## src/rtl/pipe_hazard_ctrl_if.sv

```systemverilog
// Handshake bundle between the pipeline datapath and the hazard controller.
// The datapath drives the decode/execute/memory status and consumes enables and flushes.
interface pipe_hazard_ctrl_if #(
    parameter int CNT_W = 16
);
    logic [3:0]       id_r0_addr;
    logic [3:0]       id_r1_addr;
    logic             id_r0_read;
    logic             id_r1_read;
    logic             id_call;
    logic             id_halt;
    logic             ex_mem_read;
    logic [3:0]       ex_rd;
    logic             mem_branch_taken;
    logic             wb_ret;
    logic             dmem_ready;
    logic             mem_access;

    logic             pc_en;
    logic             ifid_en;
    logic             idex_en;
    logic             exmem_en;
    logic             memwb_en;
    logic             ifid_flush;
    logic             idex_flush;
    logic             exmem_flush;
    logic             halted;
    logic [CNT_W-1:0] stall_count;

    modport master (
        output id_r0_addr, id_r1_addr, id_r0_read, id_r1_read, id_call, id_halt,
               ex_mem_read, ex_rd, mem_branch_taken, wb_ret, dmem_ready, mem_access,
        input  pc_en, ifid_en, idex_en, exmem_en, memwb_en,
               ifid_flush, idex_flush, exmem_flush, halted, stall_count
    );

    modport slave (
        input  id_r0_addr, id_r1_addr, id_r0_read, id_r1_read, id_call, id_halt,
               ex_mem_read, ex_rd, mem_branch_taken, wb_ret, dmem_ready, mem_access,
        output pc_en, ifid_en, idex_en, exmem_en, memwb_en,
               ifid_flush, idex_flush, exmem_flush, halted, stall_count
    );
endinterface

```

## src/rtl/pipe_hazard_ctrl.sv

```systemverilog
// Stall/flush sequencer for the 5-stage pipeline: prioritised hazard and redirect
// handling, the halt-drain FSM, and a saturating stall-cycle counter.
module pipe_hazard_ctrl #(
    parameter int DRAIN_CYCLES = 3,
    parameter int CNT_W        = 16
) (
    input  logic                clk,
    input  logic                rst,
    pipe_hazard_ctrl_if.slave   bus
);

    localparam int DW = (DRAIN_CYCLES < 2) ? 1 : $clog2(DRAIN_CYCLES);

    typedef enum logic [1:0] {
        RUN   = 2'd0,
        DRAIN = 2'd1,
        HALT  = 2'd2
    } state_e;

    state_e           state_q, state_d;
    logic [DW-1:0]    drain_cnt_q, drain_cnt_d;
    logic [CNT_W-1:0] stall_cnt_q, stall_cnt_d;

    logic pc_en, ifid_en, idex_en, exmem_en, memwb_en;
    logic ifid_flush, idex_flush, exmem_flush;
    logic mem_wait, redirect, load_use, drain_last;

    function automatic logic [CNT_W-1:0] sat_inc(input logic [CNT_W-1:0] v);
        return (&v) ? v : v + CNT_W'(1);
    endfunction

    assign mem_wait   = bus.mem_access && !bus.dmem_ready;
    assign redirect   = bus.wb_ret || bus.mem_branch_taken;
    assign load_use   = bus.ex_mem_read &&
                        ((bus.id_r0_read && (bus.id_r0_addr == bus.ex_rd)) ||
                         (bus.id_r1_read && (bus.id_r1_addr == bus.ex_rd)));
    assign drain_last = (drain_cnt_q == DW'(DRAIN_CYCLES - 1));

    always_comb begin
        state_d     = state_q;
        drain_cnt_d = drain_cnt_q;
        pc_en       = 1'b1;
        ifid_en     = 1'b1;
        idex_en     = 1'b1;
        exmem_en    = 1'b1;
        memwb_en    = 1'b1;
        ifid_flush  = 1'b0;
        idex_flush  = 1'b0;
        exmem_flush = 1'b0;

        if (rst) begin
            pc_en       = 1'b0;
            ifid_flush  = 1'b1;
            idex_flush  = 1'b1;
            exmem_flush = 1'b1;
            state_d     = RUN;
            drain_cnt_d = '0;
        end else if (state_q == HALT) begin
            pc_en    = 1'b0;
            ifid_en  = 1'b0;
            idex_en  = 1'b0;
            exmem_en = 1'b0;
            memwb_en = 1'b0;
        end else if (mem_wait) begin
            // Whole pipe frozen, drain progress included.
            pc_en    = 1'b0;
            ifid_en  = 1'b0;
            idex_en  = 1'b0;
            exmem_en = 1'b0;
            memwb_en = 1'b0;
        end else if (redirect) begin
            // An older redirect proves any draining HLT was wrong-path.
            ifid_flush  = 1'b1;
            idex_flush  = 1'b1;
            exmem_flush = 1'b1;
            state_d     = RUN;
            drain_cnt_d = '0;
        end else if (state_q == DRAIN) begin
            pc_en      = 1'b0;
            ifid_en    = 1'b0;
            idex_flush = 1'b1;
            if (drain_last) begin
                state_d     = HALT;
                drain_cnt_d = '0;
            end else begin
                drain_cnt_d = drain_cnt_q + DW'(1);
            end
        end else if (bus.id_call) begin
            ifid_flush = 1'b1;
        end else if (bus.id_halt) begin
            state_d     = DRAIN;
            drain_cnt_d = '0;
        end else if (load_use) begin
            pc_en      = 1'b0;
            ifid_en    = 1'b0;
            idex_flush = 1'b1;
        end
    end

    always_comb begin
        stall_cnt_d = stall_cnt_q;
        if (!pc_en && (state_q != HALT)) begin
            stall_cnt_d = sat_inc(stall_cnt_q);
        end
    end

    always_ff @(posedge clk) begin
        if (rst) begin
            state_q     <= RUN;
            drain_cnt_q <= '0;
            stall_cnt_q <= '0;
        end else begin
            state_q     <= state_d;
            drain_cnt_q <= drain_cnt_d;
            stall_cnt_q <= stall_cnt_d;
        end
    end

    assign bus.pc_en       = pc_en;
    assign bus.ifid_en     = ifid_en;
    assign bus.idex_en     = idex_en;
    assign bus.exmem_en    = exmem_en;
    assign bus.memwb_en    = memwb_en;
    assign bus.ifid_flush  = ifid_flush;
    assign bus.idex_flush  = idex_flush;
    assign bus.exmem_flush = exmem_flush;
    assign bus.halted      = (state_q == HALT);
    assign bus.stall_count = stall_cnt_q;

endmodule
```

## src/flat_wrapper.sv

```systemverilog
// flat-port wrapper written by rule: the top's interface ports become plain ports
module pipe_hazard_ctrl_flat 
#(
    parameter int DRAIN_CYCLES = 3,
    parameter int CNT_W        = 16
)
  (clk, rst, bus_id_r0_addr, bus_id_r1_addr, bus_id_r0_read, bus_id_r1_read, bus_id_call, bus_id_halt, bus_ex_mem_read, bus_ex_rd, bus_mem_branch_taken, bus_wb_ret, bus_dmem_ready, bus_mem_access, bus_pc_en, bus_ifid_en, bus_idex_en, bus_exmem_en, bus_memwb_en, bus_ifid_flush, bus_idex_flush, bus_exmem_flush, bus_halted, bus_stall_count);
  pipe_hazard_ctrl_if #(.CNT_W(CNT_W)) bus_i ();
  input  logic clk;
  input  logic rst;
  input wire logic [$bits(bus_i.id_r0_addr)-1:0] bus_id_r0_addr;
  input wire logic [$bits(bus_i.id_r1_addr)-1:0] bus_id_r1_addr;
  input wire logic [$bits(bus_i.id_r0_read)-1:0] bus_id_r0_read;
  input wire logic [$bits(bus_i.id_r1_read)-1:0] bus_id_r1_read;
  input wire logic [$bits(bus_i.id_call)-1:0] bus_id_call;
  input wire logic [$bits(bus_i.id_halt)-1:0] bus_id_halt;
  input wire logic [$bits(bus_i.ex_mem_read)-1:0] bus_ex_mem_read;
  input wire logic [$bits(bus_i.ex_rd)-1:0] bus_ex_rd;
  input wire logic [$bits(bus_i.mem_branch_taken)-1:0] bus_mem_branch_taken;
  input wire logic [$bits(bus_i.wb_ret)-1:0] bus_wb_ret;
  input wire logic [$bits(bus_i.dmem_ready)-1:0] bus_dmem_ready;
  input wire logic [$bits(bus_i.mem_access)-1:0] bus_mem_access;
  output wire logic [$bits(bus_i.pc_en)-1:0] bus_pc_en;
  output wire logic [$bits(bus_i.ifid_en)-1:0] bus_ifid_en;
  output wire logic [$bits(bus_i.idex_en)-1:0] bus_idex_en;
  output wire logic [$bits(bus_i.exmem_en)-1:0] bus_exmem_en;
  output wire logic [$bits(bus_i.memwb_en)-1:0] bus_memwb_en;
  output wire logic [$bits(bus_i.ifid_flush)-1:0] bus_ifid_flush;
  output wire logic [$bits(bus_i.idex_flush)-1:0] bus_idex_flush;
  output wire logic [$bits(bus_i.exmem_flush)-1:0] bus_exmem_flush;
  output wire logic [$bits(bus_i.halted)-1:0] bus_halted;
  output wire logic [$bits(bus_i.stall_count)-1:0] bus_stall_count;
  assign bus_i.id_r0_addr = bus_id_r0_addr;
  assign bus_i.id_r1_addr = bus_id_r1_addr;
  assign bus_i.id_r0_read = bus_id_r0_read;
  assign bus_i.id_r1_read = bus_id_r1_read;
  assign bus_i.id_call = bus_id_call;
  assign bus_i.id_halt = bus_id_halt;
  assign bus_i.ex_mem_read = bus_ex_mem_read;
  assign bus_i.ex_rd = bus_ex_rd;
  assign bus_i.mem_branch_taken = bus_mem_branch_taken;
  assign bus_i.wb_ret = bus_wb_ret;
  assign bus_i.dmem_ready = bus_dmem_ready;
  assign bus_i.mem_access = bus_mem_access;
  assign bus_pc_en = bus_i.pc_en;
  assign bus_ifid_en = bus_i.ifid_en;
  assign bus_idex_en = bus_i.idex_en;
  assign bus_exmem_en = bus_i.exmem_en;
  assign bus_memwb_en = bus_i.memwb_en;
  assign bus_ifid_flush = bus_i.ifid_flush;
  assign bus_idex_flush = bus_i.idex_flush;
  assign bus_exmem_flush = bus_i.exmem_flush;
  assign bus_halted = bus_i.halted;
  assign bus_stall_count = bus_i.stall_count;
  pipe_hazard_ctrl #(.DRAIN_CYCLES(DRAIN_CYCLES), .CNT_W(CNT_W)) u_core (.clk(clk), .rst(rst), .bus(bus_i));
endmodule
```

## config.mk

```make
export PLATFORM = ihp-sg13g2
export DESIGN_NAME = pipe_hazard_ctrl_flat
export DESIGN_NICKNAME = d
export VERILOG_FILES = /design/src/rtl/pipe_hazard_ctrl_if.sv /design/src/rtl/pipe_hazard_ctrl.sv /design/src/flat_wrapper.sv
export SDC_FILE = /design/constraint.sdc
export NUM_CORES = 1
export LEC_CHECK = 0
export BUFFER_PORTS_ARGS = -buffer_cell sg13g2_buf_1
export CAP_MARGIN = 20
export CORE_ASPECT_RATIO = 0.6
export CORE_MARGIN = 20
export CORE_UTILIZATION = 31
export DETAILED_ROUTE_END_ITERATION = 8
export PLACE_DENSITY = 0.54
export SKIP_LAST_GASP = 1
export SLEW_MARGIN = 10
export SYNTH_ARGS = -nofsm -noshare
export SYNTH_HDL_FRONTEND = slang
export SYNTH_SLANG_ARGS = --single-unit
```

## constraint.sdc

```tcl
create_clock -name clk -period 2.1 [get_ports clk]
set_input_delay 0.525 -clock clk [delete_from_list [all_inputs] [get_ports clk]]
set_output_delay 0.525 -clock clk [all_outputs]
set_load 0.005 [all_outputs]
```

### After elaboration in Yosys (flattened, before gate mapping)

Cells that the tools add are included.
W data, S select, Z words.

| storage, ports and cells | value |
|---|---|
| bits in registers | 20 |
| input bits | 23 |

| cells by class | value |
|---|---|
| reduce and logical (&&, ||, !) cells | 14 |
| equal/unequal tests | 8 |
| bitwise operators | 3 |
| add/sub/neg operators | 2 |
| multiplexer cells | 40 |

Operator list:

| operator | count |
|---|---|
| $mux W1 | 30 |
| $mux W2 | 10 |
| $add A16 B1 Y16 const B | 1 |
| $reduce_and A16 Y1 | 1 |
| $eq A4 B4 Y1 | 2 |
| $ne A3 B1 Y1 const B | 2 |
| $logic_and A1 B1 Y1 | 5 |
| $reduce_and A5 Y1 | 1 |
| $eq A2 B2 Y1 const B | 2 |
| $reduce_and A4 Y1 | 1 |
| $not A1 Y1 | 3 |
| $reduce_bool A3 Y1 | 1 |
| $add A2 B1 Y2 const B | 1 |
| $eq A2 B1 Y1 const B | 1 |
| $logic_not A1 Y1 | 2 |
| $logic_or A1 B1 Y1 | 2 |
| $ne A2 B2 Y1 const B | 1 |
| $reduce_and A2 Y1 | 1 |

### Logic depth before layout (Yosys ltp)

Gate-level depths: netlist of the first run.

| logic depth | value |
|---|---|
| word-level depth | 15 |
| gate-level depth with buffers | 7 |

### Worst setup path after synthesis of the first run

OpenSTA, ideal clock, no wires.

| timing | value |
|---|---|
| path type | in2out |
| from | input bus_id_r0_addr[0] |
| to | output bus_pc_en |
| arrival time | 1.267 ns |
| cell stages on the path | 6 |
| path slack | 0.308 ns |
| path through | xor2_1 > nor4_1 > a221oi_1 > buf_1 > or2_1 > and2_1 |

| between the ends | value |
|---|---|
| longest elaborated chain between the ends | 12 |

Ends and longest elaborated chain:

| what | RTL line | RTL |
|---|---|---|
| start, declared | flat_wrapper.sv:11 | `input wire logic [$bits(bus_i.id_r0_addr)-1:0] bus_id_r0_addr;` |
| $eq A4 B4 Y1 | pipe_hazard_ctrl.sv:35 | `((bus.id_r0_read && (bus.id_r0_addr == bus.ex_rd)) \|\|` |
| $logic_and A1 B1 Y1 | pipe_hazard_ctrl.sv:35 |  |
| $logic_or A1 B1 Y1 | pipe_hazard_ctrl.sv:35 |  |
| $logic_and A1 B1 Y1 | pipe_hazard_ctrl.sv:34 | `assign load_use = bus.ex_mem_read &&` |
| $mux W1 | pipe_hazard_ctrl.sv:93 | `end else if (load_use) begin` |
| $mux W1 | pipe_hazard_ctrl.sv:90 | `end else if (bus.id_halt) begin` |
| $mux W1 | pipe_hazard_ctrl.sv:88 | `end else if (bus.id_call) begin` |
| $mux W1 | pipe_hazard_ctrl.sv:78 | `end else if (state_q == DRAIN) begin` |
| $mux W1 | pipe_hazard_ctrl.sv:71 | `end else if (redirect) begin` |
| $mux W1 | pipe_hazard_ctrl.sv:64 | `end else if (mem_wait) begin` |
| $mux W1 | pipe_hazard_ctrl.sv:58 | `end else if (state_q == HALT) begin` |
| $mux W1 | pipe_hazard_ctrl.sv:51 | `if (rst) begin` |
| end, declared | flat_wrapper.sv:23 | `output wire logic [$bits(bus_i.pc_en)-1:0] bus_pc_en;` |

No other way between the ends.

### Worst setup path after layout of the first run

| timing | value |
|---|---|
| from | input bus_ex_rd[0] |
| to | output bus_pc_en |

| between the ends | value |
|---|---|
| longest elaborated chain between the ends | 12 |
| elaborated cells on any way between the ends | 14 |

Ends and longest elaborated chain:

| what | RTL line | RTL |
|---|---|---|
| start, declared | flat_wrapper.sv:18 | `input wire logic [$bits(bus_i.ex_rd)-1:0] bus_ex_rd;` |
| $eq A4 B4 Y1 (on tied branches) | pipe_hazard_ctrl.sv:35, pipe_hazard_ctrl.sv:36 |  |
| $logic_and A1 B1 Y1 (on tied branches) | pipe_hazard_ctrl.sv:35, pipe_hazard_ctrl.sv:36 |  |
| $logic_or A1 B1 Y1 * | pipe_hazard_ctrl.sv:35 |  |
| $logic_and A1 B1 Y1 * | pipe_hazard_ctrl.sv:34 |  |
| $mux W1 * | pipe_hazard_ctrl.sv:93 |  |
| $mux W1 * | pipe_hazard_ctrl.sv:90 |  |
| $mux W1 * | pipe_hazard_ctrl.sv:88 |  |
| $mux W1 * | pipe_hazard_ctrl.sv:78 |  |
| $mux W1 * | pipe_hazard_ctrl.sv:71 |  |
| $mux W1 * | pipe_hazard_ctrl.sv:64 |  |
| $mux W1 * | pipe_hazard_ctrl.sv:58 |  |
| $mux W1 * | pipe_hazard_ctrl.sv:51 |  |

Every way passes the cells marked *; elsewhere a longest branch is shown, timed or not.

==> results by group, run 1 <==
Outcome
  • Status: finished, final reports clean

GRT
  • Congestion Overflow GR: 0
  • GR Util Metal2: under 10%
  • Vias in the first global route: between 1,000 and 1,500
  • Metal3 Use GR: ~8.5%
  • Pin count of the biggest net entering global routing: 9
  • GR Util Metal4: 0%
  • Initial antenna violation count: 0
  • First-pass GRT wire length: 8.92 mm
  • Overall global routing resource usage: around 4.5%
  • Busiest layer in global routing: Metal2

Placement
  • Pre-CTS setup slack: ~0.15 ns
  • DP HPWL: roughly 4.8 mm
  • Gp weighted congestion: 0.488
  • PortBufs: 47

Timing
  • PnR worst setup slack: roughly 0.14 ns
  • Slew HR: about nine tenths
  • Period Utilization, post-route: between 90 and 100%
  • Worst Clk Skew: approximately 0.0021 ns
  • Minimum clock period: just under 2 ns
  • Slew @ Worst Pin: 0.286 ns
  • TNS Setup: 0 ns
  • Hold Vio Cnt, Final: 0
  • Fin. max-slew vios: 0
  • RSZ-0062 raised after global routing: no
  • Final setup viols: 0
  • Max-fanout violation count: 0
  • Fmax achieved: 0.511 GHz

Floorplan
  • Rows: 17
  • Core Region: ~0.0075 mm2
  • I/O Pins: 48
  • Tap Count: 0
  • Die area: approximately 0.017 mm2
  • Die Y: 111 um
  • Die W: 158 um
  • Initial Util: approximately 34%

CTS
  • Hold Buf Count CTS: 0
  • CTS Buf Count: 5
  • CTS H-tree lvls: 2
  • Setup repair bufs after CTS: 0
  • Reg clk slew, reported paths: roughly 0.040 ns
  • Max clock buf depth: 2
  • Clk Latency, worst-skew pair: approximately 0.19 ns
  • Clock tree root driver cell: buf_4
  • CTS resizes: 0
  • CTS sink count: 20
  • CTS tree: done

Detailed routing
  • Via count: approximately 1,400
  • Post-detailed-route wirelength per cell: ~22 um
  • Metal2 WL: around 2.8 mm
  • Total wire length: roughly 5.7 mm
  • Via density: between 5 and 6
  • DR WL Metal4: 28 um
  • Drt pass-1 iters: 4
  • Routed length on Metal3: between 2 and 3 mm
  • DRC: 0
  • Initial DRC count: 78
  • Final ANT Viol Nets: 0

Worst setup path
  • CP required: 1.57 ns
  • Worst Path Max Fanout: 4
  • Critical Path End: bus_pc_en
  • CP Launch Point: bus_ex_rd[0]
  • Slowest-stage cell, CP: a221oi_1
  • CP Class: primary input to output port
  • R2r setup slk: ~0.64 ns
  • Critical path data arrival time: about 1.4 ns
  • Startpoint types: primary input
  • Reg2reg start: u_core.bus.stall_count[0]
  • Terminus of the critical flop-to-flop path: u_core.bus.stall_count[3]
  • Worst setup EP type: output port
  • Critical-path cell list: buf_1 > xor2_1 > nor4_1 > a221oi_1 > or2_1 > and2_1 > buf_1
  • Worst r2r path cells: 8
  • Slowest stage delay, CP: roughly 0.27 ns
  • CP dominant cell by count: buf_1

Power and ir drop
  • Clock power frac: between 20% and 30%
  • Leakage Power: 280 nW
  • Pwr dens: ~250 mW/mm2
  • Net Sw Frac: about 17%
  • Power share of the combinational group: about a tenth
  • Sw Pwr: ~0.00013 W
  • Cell Int Power: about 0.00064 W
  • Sequential Power Share: roughly two thirds
  • Max IR drop VDD: ~0.0033 V

Worst hold path
  • Hold WC Path Type: flop to flop

Job
  • Max Cap Violations: 0

Yosys
  • Seq/Total Area, Yosys: 38.0%
  • Top FF cell, synth: dfrbpq_1
  • Yosys reg bits: 20
  • Syn Area/Cell: between 10 and 15 um2
  • Count of different cell masters after synthesis: 32
  • Synthesized cell area: ~0.0026 mm2
  • Syn. warnings: 1
  • Syn Inst Count: about 180

Layout
  • Share of cells above drive strength 1: 4.76%
  • Layout Nets: ~280
  • # diodes: 0
  • Fillers: approximately 490
  • P&R area growth vs syn: 21.6%
-- cells by family (layout without fill, tap and decap cells) --
logic type	count (synthesis)	count (layout)	synth area share (%)
simple gates	100	100	36.0
compound gates	23	23	10.4
flops	20	20	38.0
buf+inv	17	72	4.86
xor+xnor	11	11	6.19
mux	6	6	4.22
other cells	1	20	0.281
-- synth_stat cells (3+ instances only) --
cell type	instances	area, um2
nand4_1	9	98.0
buf_1	8	58.1
dfrbpq_1	20	980
nor3_1	5	45.4
nor2b_1	10	90.7
a21oi_2	3	43.5
nor2_1	19	138
and3_1	3	38.1
nand2_1	11	79.8
or2_1	5	45.4
o21ai_1	4	36.3
nor4_1	10	109
and2_1	3	27.2
xnor2_1	3	43.5
a221oi_1	7	102
inv_1	8	43.5
nand2b_1	4	36.3
a21oi_1	7	63.5
mux2_1	6	109
nand3_1	14	127
xor2_1	8	116
-- registers in the layout, summed over array words and instances (netlist names) --
signal / cells
u_core.bus.stall_count: 16
u_core.state_q: 2
u_core.drain_cnt_q: 2
-- power by group through the flow --
stage	clock network, W	registers [W]	logic [W]
after floorplan	0	0.000535	0.0000450
after global placement	0	0.000536	0.0000754
after detailed placement	0	0.000536	0.0000752
after CTS	0.000180	0.000530	0.0000755
after global routing	0.000194	0.000530	0.0000851
final	0.000170	0.000530	0.0000748
-- stage by stage --
step           std cells  power (W)  hold slack [ns]  cell area, um2  util, %
2_1_floorplan        197   0.000580            0.282            2720        -
3_3_place_gp         247   0.000611            0.303            3060     40.7
3_5_place_dp         247   0.000612            0.299            3060     40.7
4_1_cts              252   0.000785            0.310            3140     41.7
5_1_grt              252   0.000809            0.327            3140     41.7
6_report             252   0.000775            0.306            3140     41.7
-- worst max-delay path, delay by kind of cell --
kind / cells / cell delay, ns
simple gates: 3 / 0.34
compound gates: 1 / 0.27
buf+inv: 2 / 0.16
xor+xnor: 1 / 0.13
-- worst min path at each step --
| stage | startpoint | end | cells after the start |
|---|---|---|---|
| after global routing | u_core.bus.stall_count[8] | u_core.bus.stall_count[8] | 2 |
| final | u_core.bus.stall_count[8] | u_core.bus.stall_count[8] | 2 |
| after global placement | u_core.bus.stall_count[8] | u_core.bus.stall_count[8] | 2 |
| after detailed placement | u_core.bus.stall_count[8] | u_core.bus.stall_count[8] | 2 |
| after floorplan | u_core.bus.stall_count[8] | u_core.bus.stall_count[8] | 2 |
| after CTS | u_core.bus.stall_count[8] | u_core.bus.stall_count[8] | 2 |
-- cells in the final DEF (no fill, tap or decap), types with 5 or more instances in the layout --
cell type,synthesis,routed
buf_1,8,59
dfrbpq_1,20,20
tiehi,1,20
nor2_1,19,19
nand3_1,14,14
nand2_1,11,11
nor4_1,10,10
nor2b_1,10,10
nand4_1,9,9
inv_1,8,8
xor2_1,8,8
a221oi_1,7,7
a21oi_1,7,7
mux2_1,6,6
or2_1,5,5
nor3_1,5,5
buf_4,0,5
-- layer usage --
layer | share of wire, % | vias up
Metal2 | 50 | 591
Metal1 | - | 776
Metal3 | 49 | 13
Metal5 | 0.071 | -
Metal4 | 0.49 | 4
-- cell type report --
cell class	count	area [um2]	share of cell area [%]
clock buffer	5	72.6	2.31
inverter	8	43.5	1.39
multi-input combinational	140	1470	46.8
sequential	20	980	31.3
tie	20	145	4.63
timing repair buffer	59	428	13.7
No activity file was read; power rests on OpenSTA's default activity.
==> run 2, diff against run 1 <==
--- a/config.mk
+++ b/config.mk
@@ -11,7 +11,7 @@
 export CORE_MARGIN = 20
 export CORE_UTILIZATION = 31
 export DETAILED_ROUTE_END_ITERATION = 8
-export PLACE_DENSITY = 0.54
+export PLACE_DENSITY = 0.6
 export SKIP_LAST_GASP = 1
 export SLEW_MARGIN = 10
 export SYNTH_ARGS = -nofsm -noshare
==> results by group, run 2 (synthesized netlist as in run 1, its figures left out) <==
GRT
  • Initial antenna violation count: 0 (unchanged)
  • Congestion Overflow GR: 0 (unchanged)
  • Pin count of the biggest net entering global routing: 9 (unchanged)
  • Vias in the first global route: 1,451 (+0.35%)
  • Overall global routing resource usage: 4.79% (+0.28 points)
  • First-pass GRT wire length: 9.50 mm (+6.5%)

Layout
  • Layout Nets: 278 (+0.36%)
  • Fillers: 507 (+2.8%)
  • Most frequent cells in the layout: buf_1, dfrbpq_1, tiehi
  • P&R area growth vs syn: 21.9%
  • Final design utilization: 41.8% (+0.096 points)
  • Finished Layout Cells: 253 (+0.40%)
  • Max reg flops: 16 (unchanged)
  • Sequential cell area: 980 um2 (unchanged)
  • Area of the multi-input gates: 0.00147 mm2 (unchanged)
  • Share of cells above drive strength 1: 4.74% (-0.019 points)
  • Most common cell after layout, fill and taps aside: buf_1
  • # diodes: 0 (unchanged)

Power and ir drop
  • Clock power frac: 22.1% (about the same)
  • Max IR drop VDD: 0.00197 V (-41%)
  • Leakage Power: 276 nW (-1.2%)
  • Pwr dens: 248 mW/mm2 (+0.20%)
  • Sw Pwr: 0.000136 W (+2.6%)
  • Net Sw Frac: 17.5% (+0.37 points)
  • Sequential Power Share: 68.1% (-0.3 points)
  • Cell Int Power: 0.000642 W (about the same)
  • Power share of the combinational group: 9.8% (+0.2 points)

Floorplan
  • Core Region: 0.00753 mm2 (unchanged)
  • Die area: 0.0175 mm2 (unchanged)
  • Die Y: 111 um (unchanged)
  • Rows: 17 (unchanged)
  • Initial Util: 34.3% (unchanged)
  • Tap Count: 0 (unchanged)
  • I/O Pins: 48 (unchanged)
  • Die W: 158 um (unchanged)

Timing
  • Worst Clk Skew: 0.00481 ns (+0.00269 ns)
  • Fmax achieved: 0.506 GHz (-0.97%)
  • TNS Setup: 0 ns (unchanged)
  • Minimum clock period: 1.98 ns (+0.0192 ns)
  • Slew HR: 88.0% (-0.65 points)
  • Max-fanout violation count: 0 (unchanged)
  • Min Hold Slack: 0.312 ns (+0.00624 ns)
  • Final setup viols: 0 (unchanged)
  • Hold Vio Cnt, Final: 0 (unchanged)
  • Fin. max-slew vios: 0 (unchanged)
  • Slew @ Worst Pin: 0.302 ns (+0.0162 ns)
  • RSZ-0062 raised after global routing: no
  • Period Utilization, post-route: 94.1% (+0.92 points)

Worst setup path
  • CP required: 1.57 ns (about the same)
  • Critical path data arrival time: 1.45 ns (+0.02 ns)
  • Worst setup EP type: output port
  • CP Launch Point: bus_ex_rd[0]
  • Reg2reg start: u_core.bus.stall_count[0]
  • Startpoint types: primary input
  • CP Class: primary input to output port
  • Worst Path Max Fanout: 4 (unchanged)

CTS
  • CTS H-tree lvls: 2 (unchanged)
  • CTS Buf Count: 5 (unchanged)
  • CTS resizes: 0 (unchanged)
  • Clock tree root driver cell: buf_4
  • Setup repair bufs after CTS: 0 (unchanged)
  • Max clock buf depth: 2 (unchanged)
  • Reg clk slew, reported paths: 0.04 ns (about the same)
  • CTS sink count: 20 (unchanged)
  • Clk Latency, worst-skew pair: 0.19 ns (about the same)
  • Hold Buf Count CTS: 0 (unchanged)
  • CTS tree: done

Detailed routing
  • Drt pass-1 iters: 4 (unchanged)
  • DR WL Metal4: 40 um (+43%)
  • Initial DRC count: 81 (+3.8%)
  • Metal2 WL: 3.34 mm (+18%)
  • DRC: 0 (unchanged)
  • Final ANT Viol Nets: 0 (unchanged)
  • Via density: 5.40 (-1.8%)
  • Via count: 1,365 (-1.4%)
  • Uppermost layer routed: Metal4
  • Total wire length: 5.95 mm (+5.2%)
  • Post-detailed-route wirelength per cell: 23.5 um (+4.7%)
  • Routed length on Metal3: 2.58 mm (-7.8%)

Placement
  • Gp weighted congestion: 0.478 (-2.0%)
  • DP HPWL: 4.98 mm (+4.5%)
  • Dpl cells: 248 (+0.40%)
  • PortBufs: 47 (unchanged)

Job
  • Max Cap Violations: 0 (unchanged)

Worst hold path
  • Hold WC Path Type: flop to flop
  • Min-Delay Startpoint: u_core.bus.stall_count[8]

Outcome
  • Status: finished, final reports clean
run 2: per-stage QoR:
step	power [W]	setup slack (ns)	cell area, um2
after floorplan	0.000580	0.308	2720
after global placement	0.000611	0.189	3070
after detailed placement	0.000613	0.125	3070
after CTS	0.000783	0.125	3140
after global routing	0.000809	0.0505	3140
final	0.000779	0.124	3140
run 2: power by group through the flow:
stage	clock network (W)	registers (W)	logic, W
CTS	0.000177	0.000530	0.0000764
floorplan	0	0.000535	0.0000450
global route	0.000193	0.000530	0.0000856
finish	0.000172	0.000530	0.0000762
detailed placement	0	0.000536	0.0000761
global placement	0	0.000536	0.0000745
run 2: final cells by class:
class | instances | share of cell area, %
flip-flops and latches | 20 | 31.2
clock buffers | 5 | 2.31
repair buffers | 60 | 13.9
multi-input cells | 140 | 46.7
tie cells | 20 | 4.62
inverters | 8 | 1.39
run 2: final timing paths:
| check | end | depth (start not counted) | slack (ns) |
|---|---|---|---|
| setup / recovery | bus_pc_en | 7 | 0.12 |
| hold reg to reg | u_core.bus.stall_count[8] | 2 | 0.31 |
| setup reg to reg | u_core.bus.stall_count[12] | 7 | 0.64 |
| hold / removal | u_core.bus.stall_count[8] | 2 | 0.31 |
run 2: critical path: stages:
cell,delay [ns]
buf_1,0.07
xor2_1,0.11
nor4_1,0.22
a221oi_1,0.20
or2_1,0.16
and2_1,0.08
buf_1,0.07
run 2: routing by layer:
| metal | up-vias | track usage (%) |
|---|---|---|
| Metal5 | - | 0 |
| Metal4 | 0 | 0.0781 |
| Metal3 | 10 | 7.72 |
| Metal2 | 578 | 11.8 |
| Metal1 | 777 | - |
==> run 3, diff against run 2 <==
--- a/config.mk
+++ b/config.mk
@@ -5,7 +5,7 @@
 export SDC_FILE = /design/constraint.sdc
 export NUM_CORES = 1
 export LEC_CHECK = 0
-export BUFFER_PORTS_ARGS = -buffer_cell sg13g2_buf_1
+export BUFFER_PORTS_ARGS = -buffer_cell sg13g2_buf_2
 export CAP_MARGIN = 20
 export CORE_ASPECT_RATIO = 0.6
 export CORE_MARGIN = 20
==> results by group, run 3 (synthesized netlist as in run 1, its figures left out) <==
Layout
  • Max reg flops: 16 (unchanged)
  • Most frequent cells in the layout: buf_2, dfrbpq_1, tiehi
  • Share of cells above drive strength 1: 23.3% (+19 points)
  • Finished Layout Cells: 253 (unchanged)
  • Most common cell after layout, fill and taps aside: buf_2
  • # diodes: 0 (unchanged)
  • P&R area growth vs syn: 25.2%
  • Layout Nets: 278 (unchanged)

Placement
  • DP HPWL: 4.84 mm (-2.8%)
  • Dpl cells: 248 (unchanged)
  • Gp weighted congestion: 0.477 (-0.10%)
  • PortBufs: 47 (unchanged)

Worst setup path
  • Worst Path Max Fanout: 4 (unchanged)
  • CP required: 1.57 ns (about the same)
  • Critical path data arrival time: 1.39 ns (-0.06 ns)
  • R2r setup slk: 0.62 ns (-0.02 ns)
  • Worst setup EP type: output port
  • CP Class: primary input to output port
  • Startpoint types: primary input

Timing
  • Fmax achieved: 0.523 GHz (+3.4%)
  • Slew HR: 88.2% (+0.28 points)
  • Hold Vio Cnt, Final: 0 (unchanged)
  • TNS Setup: 0 ns (unchanged)
  • Max-fanout violation count: 0 (unchanged)
  • Slew @ Worst Pin: 0.295 ns (-0.00709 ns)
  • RSZ-0062 raised after global routing: no
  • Period Utilization, post-route: 91.0% (-3.1 points)
  • Worst Clk Skew: 0.00342 ns (-0.00138 ns)
  • Minimum clock period: 1.91 ns (-0.0657 ns)
  • Final setup viols: 0 (unchanged)
  • Fin. max-slew vios: 0 (unchanged)

GRT
  • Initial antenna violation count: 0 (unchanged)
  • Congestion Overflow GR: 0 (unchanged)
  • Vias in the first global route: 1,500 (+3.4%)
  • Pin count of the biggest net entering global routing: 9 (unchanged)
  • First-pass GRT wire length: 9.34 mm (-1.7%)
  • Overall global routing resource usage: 4.72% (-0.063 points)

CTS
  • Hold Buf Count CTS: 0 (unchanged)
  • Clock tree root driver cell: buf_4
  • CTS resizes: 0 (unchanged)
  • Setup repair bufs after CTS: 0 (unchanged)
  • CTS H-tree lvls: 2 (unchanged)
  • CTS tree: done
  • CTS sink count: 20 (unchanged)
  • Reg clk slew, reported paths: 0.04 ns (about the same)
  • Clk Latency, worst-skew pair: 0.19 ns (about the same)
  • Max clock buf depth: 2 (unchanged)
  • CTS Buf Count: 5 (unchanged)

Detailed routing
  • Drt pass-1 iters: 4 (unchanged)
  • Via density: 5.58 (+3.4%)
  • Post-detailed-route wirelength per cell: 23.3 um (-0.91%)
  • Metal2 WL: 3.21 mm (-3.9%)
  • Via count: 1,412 (+3.4%)
  • DRC: 0 (unchanged)
  • Initial DRC count: 75 (-7.4%)
  • Final ANT Viol Nets: 0 (unchanged)
  • DR WL Metal4: 52 um (+30%)
  • Total wire length: 5.90 mm (-0.91%)
  • Routed length on Metal3: 2.64 mm (+2.4%)

Outcome
  • Status: finished, final reports clean

Floorplan
  • Initial Util: 34.3% (unchanged)
  • Die Y: 111 um (unchanged)
  • I/O Pins: 48 (unchanged)
  • Rows: 17 (unchanged)
  • Die W: 158 um (unchanged)
  • Core Region: 0.00753 mm2 (unchanged)
  • Die area: 0.0175 mm2 (unchanged)
  • Tap Count: 0 (unchanged)

Worst hold path
  • Hold WC Path Type: flop to flop

Power and ir drop
  • Clock power frac: 22.0% (about the same)
  • Sw Pwr: 0.000137 W (+0.11%)
  • Sequential Power Share: 67.5% (-0.6 points)
  • Leakage Power: 275 nW (-0.29%)
  • Power share of the combinational group: 10.5% (+0.7 points)
  • Tot Pwr: 0.000786 W (+0.90%)
  • Net Sw Frac: 17.4% (-0.14 points)
  • Max IR drop VDD: 0.00309 V (+57%)
  • Cell Int Power: 0.000649 W (+1.1%)
  • Pwr dens: 243 mW/mm2 (-1.8%)

Job
  • Max Cap Violations: 0 (unchanged)
run 3: cell count changes in the layout (fill, tap and decap cells not counted):
cell | before | now
buf_2 | 0 | 47
buf_1 | 60 | 13
run 3: worst paths after layout:
kind	from	endpoint	cells past startpoint
hold / removal	u_core.bus.stall_count[8]	u_core.bus.stall_count[8]	2
hold reg to reg	u_core.bus.stall_count[8]	u_core.bus.stall_count[8]	2
setup / recovery	bus_ex_rd[0]	bus_pc_en	7
setup reg to reg	u_core.bus.stall_count[0]	u_core.bus.stall_count[14]	7
run 3: area by class of cell:
type | instances | area, um2
Sequential cell | 20 | 980
Clock buffer | 5 | 72.6
Inverter | 8 | 43.5
Multi-Input combinational cell | 140 | 1470
Tie cell | 20 | 145
Fill cell | 501 | 4300
Timing Repair Buffer | 60 | 521
run 3: routing by layer:
layer   GRT usage, %  share of wire (%)
Metal3          8.08                 45
Metal4             0               0.88
Metal2          11.1                 54
Metal5             0                  0
run 3: power by group through the flow:
stage               sequential (W)  clock (W)  combinational [W]
finish                    0.000530   0.000173          0.0000827
global route              0.000530   0.000191          0.0000926
CTS                       0.000530   0.000179          0.0000828
detailed placement        0.000536          0          0.0000823
global placement          0.000537          0          0.0000815
floorplan                 0.000535          0          0.0000450
run 3: per-stage QoR:
step                worst slack [ns]  hold WS [ns]  utilization, %  area [um2]
floorplan                      0.308         0.282               -        2720
global placement               0.217         0.296            41.9        3160
detailed placement             0.195         0.299            41.9        3160
CTS                            0.194         0.311            42.9        3230
global route                   0.108         0.330            42.9        3230
finish                         0.190         0.309            42.9        3230
run 3: critical path, stage by stage:
cell	delay, ns
buf_2	0.07
xor2_1	0.10
nor4_1	0.18
a221oi_1	0.18
or2_1	0.17
and2_1	0.09
buf_2	0.07
